<file path="config.mk">
export PLATFORM = asap7
export DESIGN_NAME = pixel_writer
export DESIGN_NICKNAME = d
export VERILOG_FILES = /design/src/rtl/gfx_pkg.sv /design/src/rtl/pixel_fifo.sv /design/src/rtl/pixel_writer.sv
export SDC_FILE = /design/constraint.sdc
export NUM_CORES = 1
export LEC_CHECK = 0
export ABC_AREA = 1
export BUFFER_PORTS_ARGS = -buffer_cell BUFx2_ASAP7_75t_R
export CAP_MARGIN = 10
export CELL_PAD_IN_SITES_DETAIL_PLACEMENT = 1
export CELL_PAD_IN_SITES_GLOBAL_PLACEMENT = 1
export CORE_ASPECT_RATIO = 0.6
export CORE_MARGIN = 1
export CORE_UTILIZATION = 43
export CORNER = TC
export DETAILED_ROUTE_END_ITERATION = 7
export PLACE_DENSITY = 0.83
export SKIP_CTS_REPAIR_TIMING = 1
export SLEW_MARGIN = 10
export SYNTH_ARGS = -nofsm -noshare
export SYNTH_HDL_FRONTEND = slang
export SYNTH_SLANG_ARGS = --single-unit
export TNS_END_PERCENT = 1
</file>
<file path="constraint.sdc">
# times in ps, capacitances in fF
create_clock -name clk -period 801 [get_ports clk]
set_input_delay 120.15 -clock clk [delete_from_list [all_inputs] [get_ports clk]]
set_output_delay 120.15 -clock clk [all_outputs]
set_load 1 [all_outputs]
</file>
<file path="src/rtl/gfx_pkg.sv">
// Shared definitions for the pixel write path: Kbus field layout, FSM
// state encoding and default framebuffer geometry.
package gfx_pkg;

  localparam int KBUS_W  = 24;
  localparam int X_MSB   = 23;
  localparam int X_LSB   = 16;
  localparam int Y_MSB   = 15;
  localparam int Y_LSB   = 8;
  localparam int COL_MSB = 7;
  localparam int COL_LSB = 0;

  localparam int DEF_FB_WIDTH  = 160;
  localparam int DEF_FB_HEIGHT = 120;

  typedef enum logic [1:0] {
    ST_IDLE = 2'd0,
    ST_CALC = 2'd1,
    ST_REQ  = 2'd2
  } pw_state_e;

endpackage

</file>
<file path="src/rtl/pixel_fifo.sv">
// Small synchronous FIFO for pixel commands. The head entry is visible on
// dout whenever the FIFO is non-empty; pop advances to the next entry.
module pixel_fifo #(
  parameter int WIDTH = 24,
  parameter int DEPTH = 4
) (
  input  logic             clk,
  input  logic             rst,
  input  logic             push,
  input  logic [WIDTH-1:0] din,
  input  logic             pop,
  output logic             full,
  output logic             empty,
  output logic [WIDTH-1:0] dout
);

  localparam int PTR_W = $clog2(DEPTH);

  logic [PTR_W-1:0] wr_ptr_q, wr_ptr_d;
  logic [PTR_W-1:0] rd_ptr_q, rd_ptr_d;
  logic [PTR_W:0]   count_q, count_d;
  logic             push_ok;
  logic             pop_ok;
  logic [WIDTH-1:0] entries [DEPTH];

  // Full/empty come from occupancy before this cycle's pop, so a push
  // into a full FIFO is refused even if the head leaves on the same edge.
  assign full    = (count_q == (PTR_W+1)'(DEPTH));
  assign empty   = (count_q == '0);
  assign push_ok = push && !full;
  assign pop_ok  = pop && !empty;
  assign dout    = entries[rd_ptr_q];

  for (genvar gi = 0; gi < DEPTH; gi++) begin : g_entry
    logic [WIDTH-1:0] entry_q;

    always_ff @(posedge clk) begin
      if (push_ok && (wr_ptr_q == PTR_W'(gi))) begin
        entry_q <= din;
      end
    end

    assign entries[gi] = entry_q;
  end

  always_comb begin
    wr_ptr_d = wr_ptr_q;
    rd_ptr_d = rd_ptr_q;
    count_d  = count_q;
    if (push_ok) begin
      wr_ptr_d = wr_ptr_q + PTR_W'(1);
    end
    if (pop_ok) begin
      rd_ptr_d = rd_ptr_q + PTR_W'(1);
    end
    case ({push_ok, pop_ok})
      2'b10:   count_d = count_q + (PTR_W+1)'(1);
      2'b01:   count_d = count_q - (PTR_W+1)'(1);
      default: count_d = count_q;
    endcase
  end

  always_ff @(posedge clk) begin
    if (rst) begin
      wr_ptr_q <= '0;
      rd_ptr_q <= '0;
      count_q  <= '0;
    end else begin
      wr_ptr_q <= wr_ptr_d;
      rd_ptr_q <= rd_ptr_d;
      count_q  <= count_d;
    end
  end

endmodule

</file>
<file path="src/rtl/pixel_writer.sv">
// Takes DPU pixel commands, clips off-screen ones, and writes on-screen
// pixels to the framebuffer over a req/ack handshake.
module pixel_writer
  import gfx_pkg::*;
#(
  parameter int FB_WIDTH   = DEF_FB_WIDTH,
  parameter int FB_HEIGHT  = DEF_FB_HEIGHT,
  parameter int FIFO_DEPTH = 4,
  parameter int ADDR_W     = 15
) (
  input  logic              clk,
  input  logic              rst,
  input  logic [KBUS_W-1:0] kbus,
  input  logic              out_enable,
  output logic              busy,
  output logic              fb_req,
  output logic [ADDR_W-1:0] fb_addr,
  output logic [7:0]        fb_data,
  input  logic              fb_ack,
  output logic              overflow,
  output logic [15:0]       pix_written,
  output logic [15:0]       pix_clipped
);

  pw_state_e         state_q, state_d;
  logic [KBUS_W-1:0] hold_q, hold_d;
  logic [ADDR_W-1:0] fb_addr_q, fb_addr_d;
  logic [7:0]        fb_data_q, fb_data_d;
  logic              fb_req_q, fb_req_d;
  logic              overflow_q, overflow_d;
  logic [15:0]       pix_written_q, pix_written_d;
  logic [15:0]       pix_clipped_q, pix_clipped_d;

  logic              fifo_full;
  logic              fifo_empty;
  logic              fifo_pop;
  logic [KBUS_W-1:0] fifo_dout;

  logic [7:0]        hold_x;
  logic [7:0]        hold_y;
  logic [7:0]        hold_col;
  logic              off_screen;
  logic [ADDR_W-1:0] lin_addr;

  pixel_fifo #(
    .WIDTH (KBUS_W),
    .DEPTH (FIFO_DEPTH)
  ) u_fifo (
    .clk   (clk),
    .rst   (rst),
    .push  (out_enable),
    .din   (kbus),
    .pop   (fifo_pop),
    .full  (fifo_full),
    .empty (fifo_empty),
    .dout  (fifo_dout)
  );

  assign fifo_pop   = (state_q == ST_IDLE) && !fifo_empty;
  assign hold_x     = hold_q[X_MSB:X_LSB];
  assign hold_y     = hold_q[Y_MSB:Y_LSB];
  assign hold_col   = hold_q[COL_MSB:COL_LSB];
  assign off_screen = (32'(hold_x) >= FB_WIDTH) || (32'(hold_y) >= FB_HEIGHT);
  assign lin_addr   = ADDR_W'(hold_y) * ADDR_W'(FB_WIDTH) + ADDR_W'(hold_x);

  assign overflow_d = overflow_q || (out_enable && fifo_full);

  always_comb begin
    state_d       = state_q;
    hold_d        = hold_q;
    fb_addr_d     = fb_addr_q;
    fb_data_d     = fb_data_q;
    fb_req_d      = fb_req_q;
    pix_written_d = pix_written_q;
    pix_clipped_d = pix_clipped_q;

    case (state_q)
      ST_IDLE: begin
        if (fifo_pop) begin
          hold_d  = fifo_dout;
          state_d = ST_CALC;
        end
      end
      ST_CALC: begin
        if (off_screen) begin
          if (pix_clipped_q != 16'hFFFF) begin
            pix_clipped_d = pix_clipped_q + 16'd1;
          end
          state_d = ST_IDLE;
        end else begin
          fb_addr_d = lin_addr;
          fb_data_d = hold_col;
          state_d   = ST_REQ;
        end
      end
      ST_REQ: begin
        // fb_req rises one cycle after entering REQ, so address and data
        // have been stable for a full cycle before the request is seen.
        if (!fb_req_q) begin
          fb_req_d = 1'b1;
        end else if (fb_ack) begin
          fb_req_d = 1'b0;
          if (pix_written_q != 16'hFFFF) begin
            pix_written_d = pix_written_q + 16'd1;
          end
          state_d = ST_IDLE;
        end
      end
      default: begin
        fb_req_d = 1'b0;
        state_d  = ST_IDLE;
      end
    endcase
  end

  always_ff @(posedge clk) begin
    if (rst) begin
      state_q       <= ST_IDLE;
      hold_q        <= '0;
      fb_addr_q     <= '0;
      fb_data_q     <= '0;
      fb_req_q      <= 1'b0;
      overflow_q    <= 1'b0;
      pix_written_q <= '0;
      pix_clipped_q <= '0;
    end else begin
      state_q       <= state_d;
      hold_q        <= hold_d;
      fb_addr_q     <= fb_addr_d;
      fb_data_q     <= fb_data_d;
      fb_req_q      <= fb_req_d;
      overflow_q    <= overflow_d;
      pix_written_q <= pix_written_d;
      pix_clipped_q <= pix_clipped_d;
    end
  end

  assign busy        = fifo_full;
  assign fb_req      = fb_req_q;
  assign fb_addr     = fb_addr_q;
  assign fb_data     = fb_data_q;
  assign overflow    = overflow_q;
  assign pix_written = pix_written_q;
  assign pix_clipped = pix_clipped_q;

endmodule

</file>
==> qor.txt, run 1 <==
post-synthesis cell area = 128.8 um2
Hold Crit Start = hold_q[20]$_SDFFE_PP0P_
CTS Buffer Depth = 2
crit path kind = flop to flop
Remaining Overflow, GRT = 0
IO buf count = 85
adder-cell share of the synthesized area = 0.5775%
xor-xnor portion of the synthesized cell area = 3.250%
fin nets = 1,087
DIE AREA = 374.9 um2
post-synthesis simple-gate area fraction = 19.15%
initial core utilization = 43.64%
Lkg Pwr = 126.2 nW
Net Sw Frac = 32.22%
CP max FO = 25
CP required = 864 ps
post-synthesis instance total = 1,002
vias in the first global route = 8,200
post-route minimum period = 515.0 ps
Inserted Clock Buffers = 17
Max-slew headroom = 26.22%
Root Buffer = BUFx8
Tightest Pin Transition = 236.1 ps
H-Tree Depth = 4
Crit. Startpoint = hold_q[12]$_SDFFE_PP0P_
Routability Congestion = 0.5380
TNS Setup = 0 ps
peak supply drop = 2.714 mV
routed len/inst = 2.189 um
Hold Path Stages = 1
largest family of logic cells by synthesized area = compound AO/OA/AOI/OAI gates
r2r endpoint = fb_addr[10]$_SDFFE_PP0P_
CP Capture Type = flop
largest net degree at the start of global routing = 62
CP dominant cell by count = OA21x2
Finished Cell Area = 142.3 um2
Reg2Reg Depth = 6
Core Area = 295.1 um2
RSZ-0062 raised after global routing = false
Die Width = 24.34 um
GR Util All Layers = 8.358%
Final Hold Viols = 0
status = finished clean
worst path arrival time = 578 ps
Worst Hold End = fb_addr[4]$_SDFFE_PP0P_
worst skew pair latency = 84 ps
Net Switching = 423.6 uW
routed wire length = 2552 um
global-route wire length before repair = 4059 um
DR pass1 iterations = 3
Via-to-Cell Ratio = 7.317
Worst R2R Start = hold_q[12]$_SDFFE_PP0P_
critical path cell sequence = NOR2x1 -> AO221x1 -> OR3x1 -> INVx1 -> OA21x2 -> OA21x2
Rows = 49
DR iter-0 viols = 101
ratio of cells with drive above 1 in the final layout = 28.37%
Clk pin slew, worst setup/hold paths = 15 ps
r2r setup slk = 286 ps
Synth cell types = 36
DRC Markers = 0
syn avg cell area = 0.1285 um2
Power Total = 1.315 mW
Final ANT Viol Nets = 0
Cell Int Power = 891.1 uW
Synth-to-Final Area Change = 10.52%
n_diodes = 0
Sequential Power Share = 37.9%
Max Fclk = 1942 MHz
power density cells = 9240 mW/mm2
IO Pins = 86
final setup fails = 0
via count = 8,532
Clock power frac = 24.6%
Hold WC Path Type = flop to flop
sequential area share after synthesis = 42.12%
CTS Sinks = 186
Final Hold Slack = 45.69 ps
Clock Skew = 12.31 ps
Critical-path top delay cell = INVx1
syn nets = 1,033
Die H = 15.40 um
combinational group share of total power = 37.5%
Synth warnings = 1
crit share post-route = 64.29%
DPL Wire Length = 1736 um
CP peak stage delay = 145 ps
CTS tree = built
Slew Viols, Final = 0
startpoint types = flop
post-synthesis compound-gate area fraction = 27.97%
Yosys reg bits = 186
# Max-Cap Violations = 0
Post-Place Cell Area = 133.8 um2
[state kept, by name, summed over array words and instances (netlist names)]
| signal | flops |
|---|---|
| state_q | 2 |
| u_fifo.rd_ptr_q | 2 |
| fb_data | 8 |
| overflow | 1 |
| fb_addr | 15 |
| pix_clipped | 16 |
| u_fifo.wr_ptr_q | 2 |
| pix_written | 16 |
| u_fifo.g_entry.entry_q | 96 |
| hold_q | 24 |
| u_fifo.count_q | 3 |
| fb_req | 1 |
[cell type report]
class                   instances  area [um2]
well taps                      98       2.858
fillers                      1852       152.8
clock buffers                  27       7.829
flip-flops and latches        186       54.24
repair buffers                 96       7.275
inverters                      91       4.141
multi-input cells             664       65.60
clock inverters                 4      0.3645
[per-layer routing]
| metal | vias to the layer above | track usage, % | wire length [um] |
|---|---|---|---|
| M1 | 3389 | - | - |
| M2 | 4745 | 20.66 | 1159 |
| M3 | 311 | 15.67 | 1166 |
| M4 | 87 | 2.611 | 153 |
| M5 | 0 | 2.006 | 72 |
| M6 | 0 | 0 | 0 |
| M7 | - | 0 | 0 |
[cells in the mapped netlist]
| master | count | share of area (%) |
|---|---|---|
| OAI21x1 | 18 | 1.6 |
| AO221x1 | 1 | 0.11 |
| INVx2 | 5 | 0.23 |
| AND3x1 | 24 | 1.6 |
| AND2x2 | 30 | 2.0 |
| XOR2x2 | 23 | 2.9 |
| AOI221x1 | 1 | 0.16 |
| AO21x1 | 190 | 13 |
| AND4x2 | 1 | 0.091 |
| DFFHQNx1 | 186 | 42 |
| INVx1 | 84 | 2.9 |
| OR2x2 | 2 | 0.14 |
| AOI211x1 | 3 | 0.41 |
| AND4x1 | 3 | 0.24 |
| XNOR2x1 | 1 | 0.14 |
| AND3x2 | 4 | 0.32 |
| BUFx6f | 1 | 0.11 |
| NOR2x2 | 5 | 0.57 |
| BUFx2 | 54 | 3.1 |
| AOI22x1 | 1 | 0.11 |
| INVx4 | 2 | 0.14 |
| NOR2x1 | 94 | 6.4 |
| OR3x1 | 9 | 0.61 |
| XNOR2x2 | 2 | 0.25 |
| AOI21x1 | 57 | 5.2 |
| OA21x2 | 92 | 7.3 |
| AND2x4 | 1 | 0.11 |
| NAND2x2 | 6 | 0.68 |
| NAND2x1 | 86 | 5.8 |
| BUFx12f | 1 | 0.20 |
| FAx1 | 3 | 0.48 |
| OA211x2 | 2 | 0.18 |
| NAND3x1 | 2 | 0.25 |
| NOR3x1 | 2 | 0.25 |
| MAJx2 | 1 | 0.10 |
| BUFx3 | 5 | 0.34 |
[worst max-delay path: cells and delay by family (launching register included)]
kind | cells | cell delay [ps]
buf+inv | 1 | 145
flops | 1 | 83
compound gates | 3 | 120
simple gates | 2 | 134
[kinds of logic (layout without fill, tap and decap cells)]
family	Yosys count	after routing
AND/OR/NAND/NOR	269	269
XOR/XNOR	26	26
AO/OA/AOI/OAI	365	365
flip-flops	186	186
buffers and inverters	152	218
adder cells (fa/ha/maj)	4	4
[worst max path at each step]
| stage | end | slack, ps | depth (start not counted) |
|---|---|---|---|
| floorplan | pix_clipped[0]$_SDFFE_PP0P_ | 474 | 10 |
| global placement | fb_addr[12]$_SDFFE_PP0P_ | 302 | 6 |
| detailed placement | fb_addr[9]$_SDFFE_PP0P_ | 290 | 6 |
| CTS | fb_addr[10]$_SDFFE_PP0P_ | 290 | 6 |
| global route | fb_addr[8]$_SDFFE_PP0P_ | 260 | 6 |
| finish | fb_addr[10]$_SDFFE_PP0P_ | 286 | 6 |
[cells in the final DEF (no fill, tap or decap), types with 6 or more instances in the layout]
master	instances
BUFx16f	16
BUFx3	9
BUFx2	86
DFFHQNx1	186
INVx1	84
XOR2x2	23
AO21x1	190
NAND2x2	6
NOR2x1	94
OA21x2	92
OAI21x1	18
NAND2x1	86
OR3x1	9
AOI21x1	57
AND2x2	30
AND3x1	24
[power by group through the flow]
stage                     Combinational, mW  Clock (mW)  Sequential (mW)
final                                 0.493       0.324            0.498
after global routing                  0.519       0.336            0.504
after CTS                             0.496       0.327            0.499
after floorplan                       0.450           0            0.493
after detailed placement              0.492           0            0.507
after global placement                0.488           0            0.505
[per-stage QoR]
step,std cells,worst slack [ps],utilization (%)
CTS,1164,290.5,48.13
global placement,1133,301.8,45.35
detailed placement,1133,290.4,45.35
floorplan,1002,473.9,-
global route,1166,259.7,48.23
finish,1166,286.0,48.23
Note: power is estimated with default switching activity, not from simulation.
==> inputs of run 2 (changes only) <==
Clock period 801 ps to 520 ps, I/O delays scaled along.
==> run 2 against run 1 <==
Net effect:
- global-route usage increased by 0.078 points
- critical path type unchanged
- clock-buffer cell count decreased by 2
- clock power increased by 37%
- wire length decreased by 0.35%
- largest cell class unchanged
- non-clock buffer count increased by 1
==> qor.txt, run 2 (synthesis gave the netlist of run 1 again) <==
status = finished clean
vias in the first global route = 8,106
DRC Markers = 0
IO buf count = 85
Final ANT Viol Nets = 0
most frequent cells in the layout = AO21x1 (190), DFFHQNx1 (186), NOR2x1 (94)
startpoint types = flop
Tightest Pin Transition = 258.5 ps
IO Pins = 86
DR pass1 iterations = 4
GR Util All Layers = 8.436%
Via-to-Cell Ratio = 7.274
number of flip-flops in the largest register = 96
CP required = 586 ps
crit path buf inv count = 3
CP max FO = 32
H-Tree Depth = 4
worst path arrival time = 441 ps
largest net degree at the start of global routing = 61
CTS tree = built
Inserted Clock Buffers = 17
Remaining Overflow, GRT = 0
power density cells = 13,970 mW/mm2
n_diodes = 0
initial core utilization = 43.64%
Max-slew headroom = 19.21%
DR WL M4 = 181 um
peak supply drop = 3.539 mV
placed insts = 1,136
CP peak stage delay = 84 ps
# fillers = 1,867
global-route wire length before repair = 4081 um
Largest regs = u_fifo.g_entry.entry_q (96), hold_q (24)
CTS Sinks = 186
DR iter-0 viols = 150
Root Buffer = BUFx8
CP dominant cell by count = INVx1
WL M2 = 1127 um
Clock Skew = 9.996 ps
crit share post-route = 72.13%
routed wire length = 2543 um
via count = 8,474
CP Capture Type = flop
CTS Buffer Depth = 2
Critical-path top delay cell = OR3x1
Final Hold Slack = 24.03 ps
largest register by flop count = u_fifo.g_entry.entry_q
M3 wire length = 1176 um
Clk pin slew, worst setup/hold paths = 14 ps
Die Width = 24.34 um
family with the most delay on the worst path = simple AND/OR/NAND/NOR gates
post-route minimum period = 375.1 ps
Routability Congestion = 0.5350
Max Fclk = 2666 MHz
Core Area = 295.1 um2
ratio of cells with drive above 1 in the final layout = 28.30%
Final Hold Viols = 0
# Max-Cap Violations = 0
worst skew pair latency = 82 ps
Synth-to-Final Area Change = 9.704%
final setup fails = 0
fin nets = 1,088
critical path cell sequence = INVx1 -> AND3x1 -> NOR2x1 -> INVx1 -> OR3x1 -> BUFx6f -> NAND2x1 -> OA21x2
Slew Viols, Final = 0
Lkg Pwr = 124.7 nW
routed len/inst = 2.183 um
crit path kind = flop to flop
Rows = 49
Die H = 15.40 um
DPL Wire Length = 1750 um
post-route insts no fill = 1,165
Hold WC Path Type = primary input to flop
RSZ-0062 raised after global routing = false
most common cell after layout, fill and taps aside = AO21x1
TNS Setup = 0 ps
DIE AREA = 374.9 um2
==> run 2: per-stage QoR <==
step | setup WS (ps) | total power [mW] | util, % | cell area [um2]
after floorplan | 192.9 | 1.452 | - | 128.8
after global placement | 160.0 | 1.532 | 45.48 | 134.2
after detailed placement | 153.7 | 1.543 | 45.48 | 134.2
after CTS | 153.5 | 1.984 | 47.87 | 141.3
after global routing | 131.8 | 2.041 | 47.87 | 141.3
final | 144.9 | 1.974 | 47.87 | 141.3
==> run 2: where the power goes <==
part	total (mW)	leakage [nW]	internal (mW)	switching [mW]
clock	0.443	10.8	0.274	0.169
sequential	0.768	41.9	0.664	0.104
combinational	0.763	72.0	0.389	0.374
==> run 2: final cells by class <==
type | count | area [um2] | area share [%]
Tap cell | 98 | 2.858 | 2.023
Clock inverter | 4 | 0.3208 | 0.2271
Sequential cell | 186 | 54.24 | 38.40
Clock buffer | 25 | 6.736 | 4.769
Timing Repair Buffer | 97 | 7.363 | 5.213
Multi-Input combinational cell | 664 | 65.60 | 46.44
Inverter | 91 | 4.141 | 2.931
==> run 2: per-layer routing <==
layer,share of wire (%),GRT usage [%],vias to the layer above
M1,-,-,3390
M2,44,21.06,4683
M3,46,15.78,322
M4,7.1,2.766,79
M5,2.3,1.704,0
M6,0,0,0
M7,0,0,-
==> run 2: path summary, 6_finish.rpt <==
path	from	end	slack [ps]	depth (start not counted)
hold reg to reg	hold_q[4]$_SDFFE_PP0P_	fb_data[4]$_SDFFE_PP0P_	48	1
setup / recovery	u_fifo.count_q[2]$_SDFFE_PP0P_	u_fifo.g_entry[2].entry_q[10]$_DFFE_PP_	145	8
setup reg to reg	u_fifo.count_q[2]$_SDFFE_PP0P_	u_fifo.g_entry[2].entry_q[10]$_DFFE_PP_	145	8
hold / removal	kbus[11]	u_fifo.g_entry[0].entry_q[11]$_DFFE_PP_	24	2
==> inputs of run 3 (changes only) <==
Settings changed: PLACE_DENSITY 0.83 to 0.86.
Clock period 520 ps to 310 ps, I/O delays scaled along.
==> run 3 against run 2 <==
Net effect:
- the flow now finishes with violations (setup timing)
- cell count grew 6.9%
- via count grew 3.9%
- clock power increased by 90%
- clock-buffer cell count decreased by 1
- sequential cell count unchanged
- critical endpoint is now fb_addr[14]$_SDFFE_PP0P_
- worst hold slack worse by 18 ps
==> qor.txt, run 3 (synthesis gave the netlist of run 1 again) <==
startpoint types = flop
most common cell after layout, fill and taps aside = AO21x1
Hold WC Path Type = primary input to flop
worst skew pair latency = 81 ps
global-route wire length before repair = 4212 um
Synth-to-Final Area Change = 16.53%
WL M2 = 1147 um
Lkg Pwr = 139.5 nW
Max-slew headroom = 61.49%
RSZ-0062 raised after global routing = true
status = complete, but fails checks
# Max-Cap Violations = 0
Die H = 15.40 um
Inserted Clock Buffers = 17
CP max FO = 4
vias in the first global route = 8,551
peak supply drop = 7.025 mV
DIE AREA = 374.9 um2
TNS Setup = -35.34 ps
Largest regs = u_fifo.g_entry.entry_q (96), hold_q (24)
CTS tree = built
CTS Sinks = 186
Rows = 49
final setup fails = 5
failing checks = setup timing
GR Util All Layers = 8.656%
largest register by flop count = u_fifo.g_entry.entry_q
Final WS setup = -11.96 ps
fin nets = 1,165
ratio of cells with drive above 1 in the final layout = 33.65%
crit path buf inv count = 1
routed wire length = 2604 um
CP required = 379 ps
# fillers = 1,958
Remaining Overflow, GRT = 0
Slew Viols, Final = 0
Routability Congestion = 0.5287
crit path kind = flop to flop
critical path cell sequence = BUFx6f -> XOR2x2 -> XNOR2x2 -> NOR2x1 -> OAI21x1 -> XOR2x2 -> NOR2x2 -> NAND2x1 -> AOI21x1 -> AOI21x1
Final Hold Viols = 0
DR WL M4 = 162 um
Post-Place Cell Area = 138.9 um2
Clk pin slew, worst setup/hold paths = 14 ps
Finished Core Util = 50.85%
power density cells = 23,500 mW/mm2
CTS Buffer Depth = 2
Root Buffer = BUFx8
DR pass1 iterations = 4
Finished Cell Area = 150.0 um2
CP Capture Type = flop
IO buf count = 85
most frequent cells in the layout = AO21x1 (190), DFFHQNx1 (186), BUFx2 (109)
largest net degree at the start of global routing = 51
initial core utilization = 43.64%
worst path arrival time = 391 ps
CP peak stage delay = 63 ps
DPL Wire Length = 1825 um
Tightest Pin Transition = 123.2 ps
number of flip-flops in the largest register = 96
DRC Markers = 0
Via-to-Cell Ratio = 7.071
M3 wire length = 1224 um
IO Pins = 86
Clock Skew = 8.256 ps
crit share post-route = 103.9%
H-Tree Depth = 4
routed len/inst = 2.092 um
post-route insts no fill = 1,245
Die Width = 24.34 um
Core Area = 295.1 um2
DR iter-0 viols = 138
Critical-path top delay cell = DFFHQNx1
Final ANT Viol Nets = 0
via count = 8,804
n_diodes = 0
family with the most delay on the worst path = XOR/XNOR gates
post-route minimum period = 322.0 ps
Power Total = 3.527 mW
Max Fclk = 3106 MHz
placed insts = 1,184
==> run 3: changes by cell type in the layout (fill, tap and decap cells not counted), moves of 2 or more <==
cell and change:
INVx2 +2, BUFx24 +3, BUFx2 +22, INVx1 -2
BUFx6f +6, BUFx3 +43
==> run 3: final timing paths <==
kind | slack (ps) | cells after the start | from | endpoint
worst min-delay path | 6 | 3 | out_enable | overflow$_SDFF_PP0_
worst max-delay path | -12 | 10 | hold_q[11]$_SDFFE_PP0P_ | fb_addr[14]$_SDFFE_PP0P_
worst max register to register | -12 | 10 | hold_q[11]$_SDFFE_PP0P_ | fb_addr[14]$_SDFFE_PP0P_
worst min register to register | 49 | 1 | hold_q[19]$_SDFFE_PP0P_ | fb_addr[3]$_SDFFE_PP0P_
==> run 3: area by class of cell <==
| cell class | count | area (um2) | area share [%] |
|---|---|---|---|
| multi-input combinational | 664 | 65.87 | 43.90 |
| sequential | 186 | 54.24 | 36.15 |
| timing repair buffer | 174 | 14.48 | 9.649 |
| clock buffer | 24 | 7.494 | 4.995 |
| inverter | 91 | 4.170 | 2.779 |
| tap | 98 | 2.858 | 1.905 |
| clock inverter | 8 | 0.9331 | 0.6219 |
==> run 3: stage by stage <==
stage | hold WS (ps) | worst slack (ps)
after floorplan | 50.45 | -16.78
after global placement | 51.78 | -8.652
after detailed placement | 52.04 | -13.74
after CTS | -12.67 | -15.47
after global routing | 4.284 | -22.30
final | 6.062 | -11.96
==> run 3: layer usage <==
metal  part of all wire [%]  vias to the layer above  global-route usage [%]
M1                        -                     3547                       -
M2                       44                     4866                   20.81
M6                        0                        0                       0
M5                      2.6                        0                   2.523
M7                        0                        -                       0
M4                      6.2                       83                   2.611
M3                       47                      308                   16.44
==> run 3: power by group <==
part | switching [mW] | internal (mW) | total (mW)
clock network | 0.309 | 0.531 | 0.841
registers | 0.156 | 1.11 | 1.27
logic | 0.673 | 0.745 | 1.42
total | 1.14 | 2.39 | 3.53
==> run 3: worst reg2reg max path: cells and delay by family, from the launching register on <==
kind	cells	stage delay, ps
flip-flops	1	63
AND/OR/NAND/NOR	3	51
buffers and inverters	1	29
XOR/XNOR	3	125
AO/OA/AOI/OAI	3	44
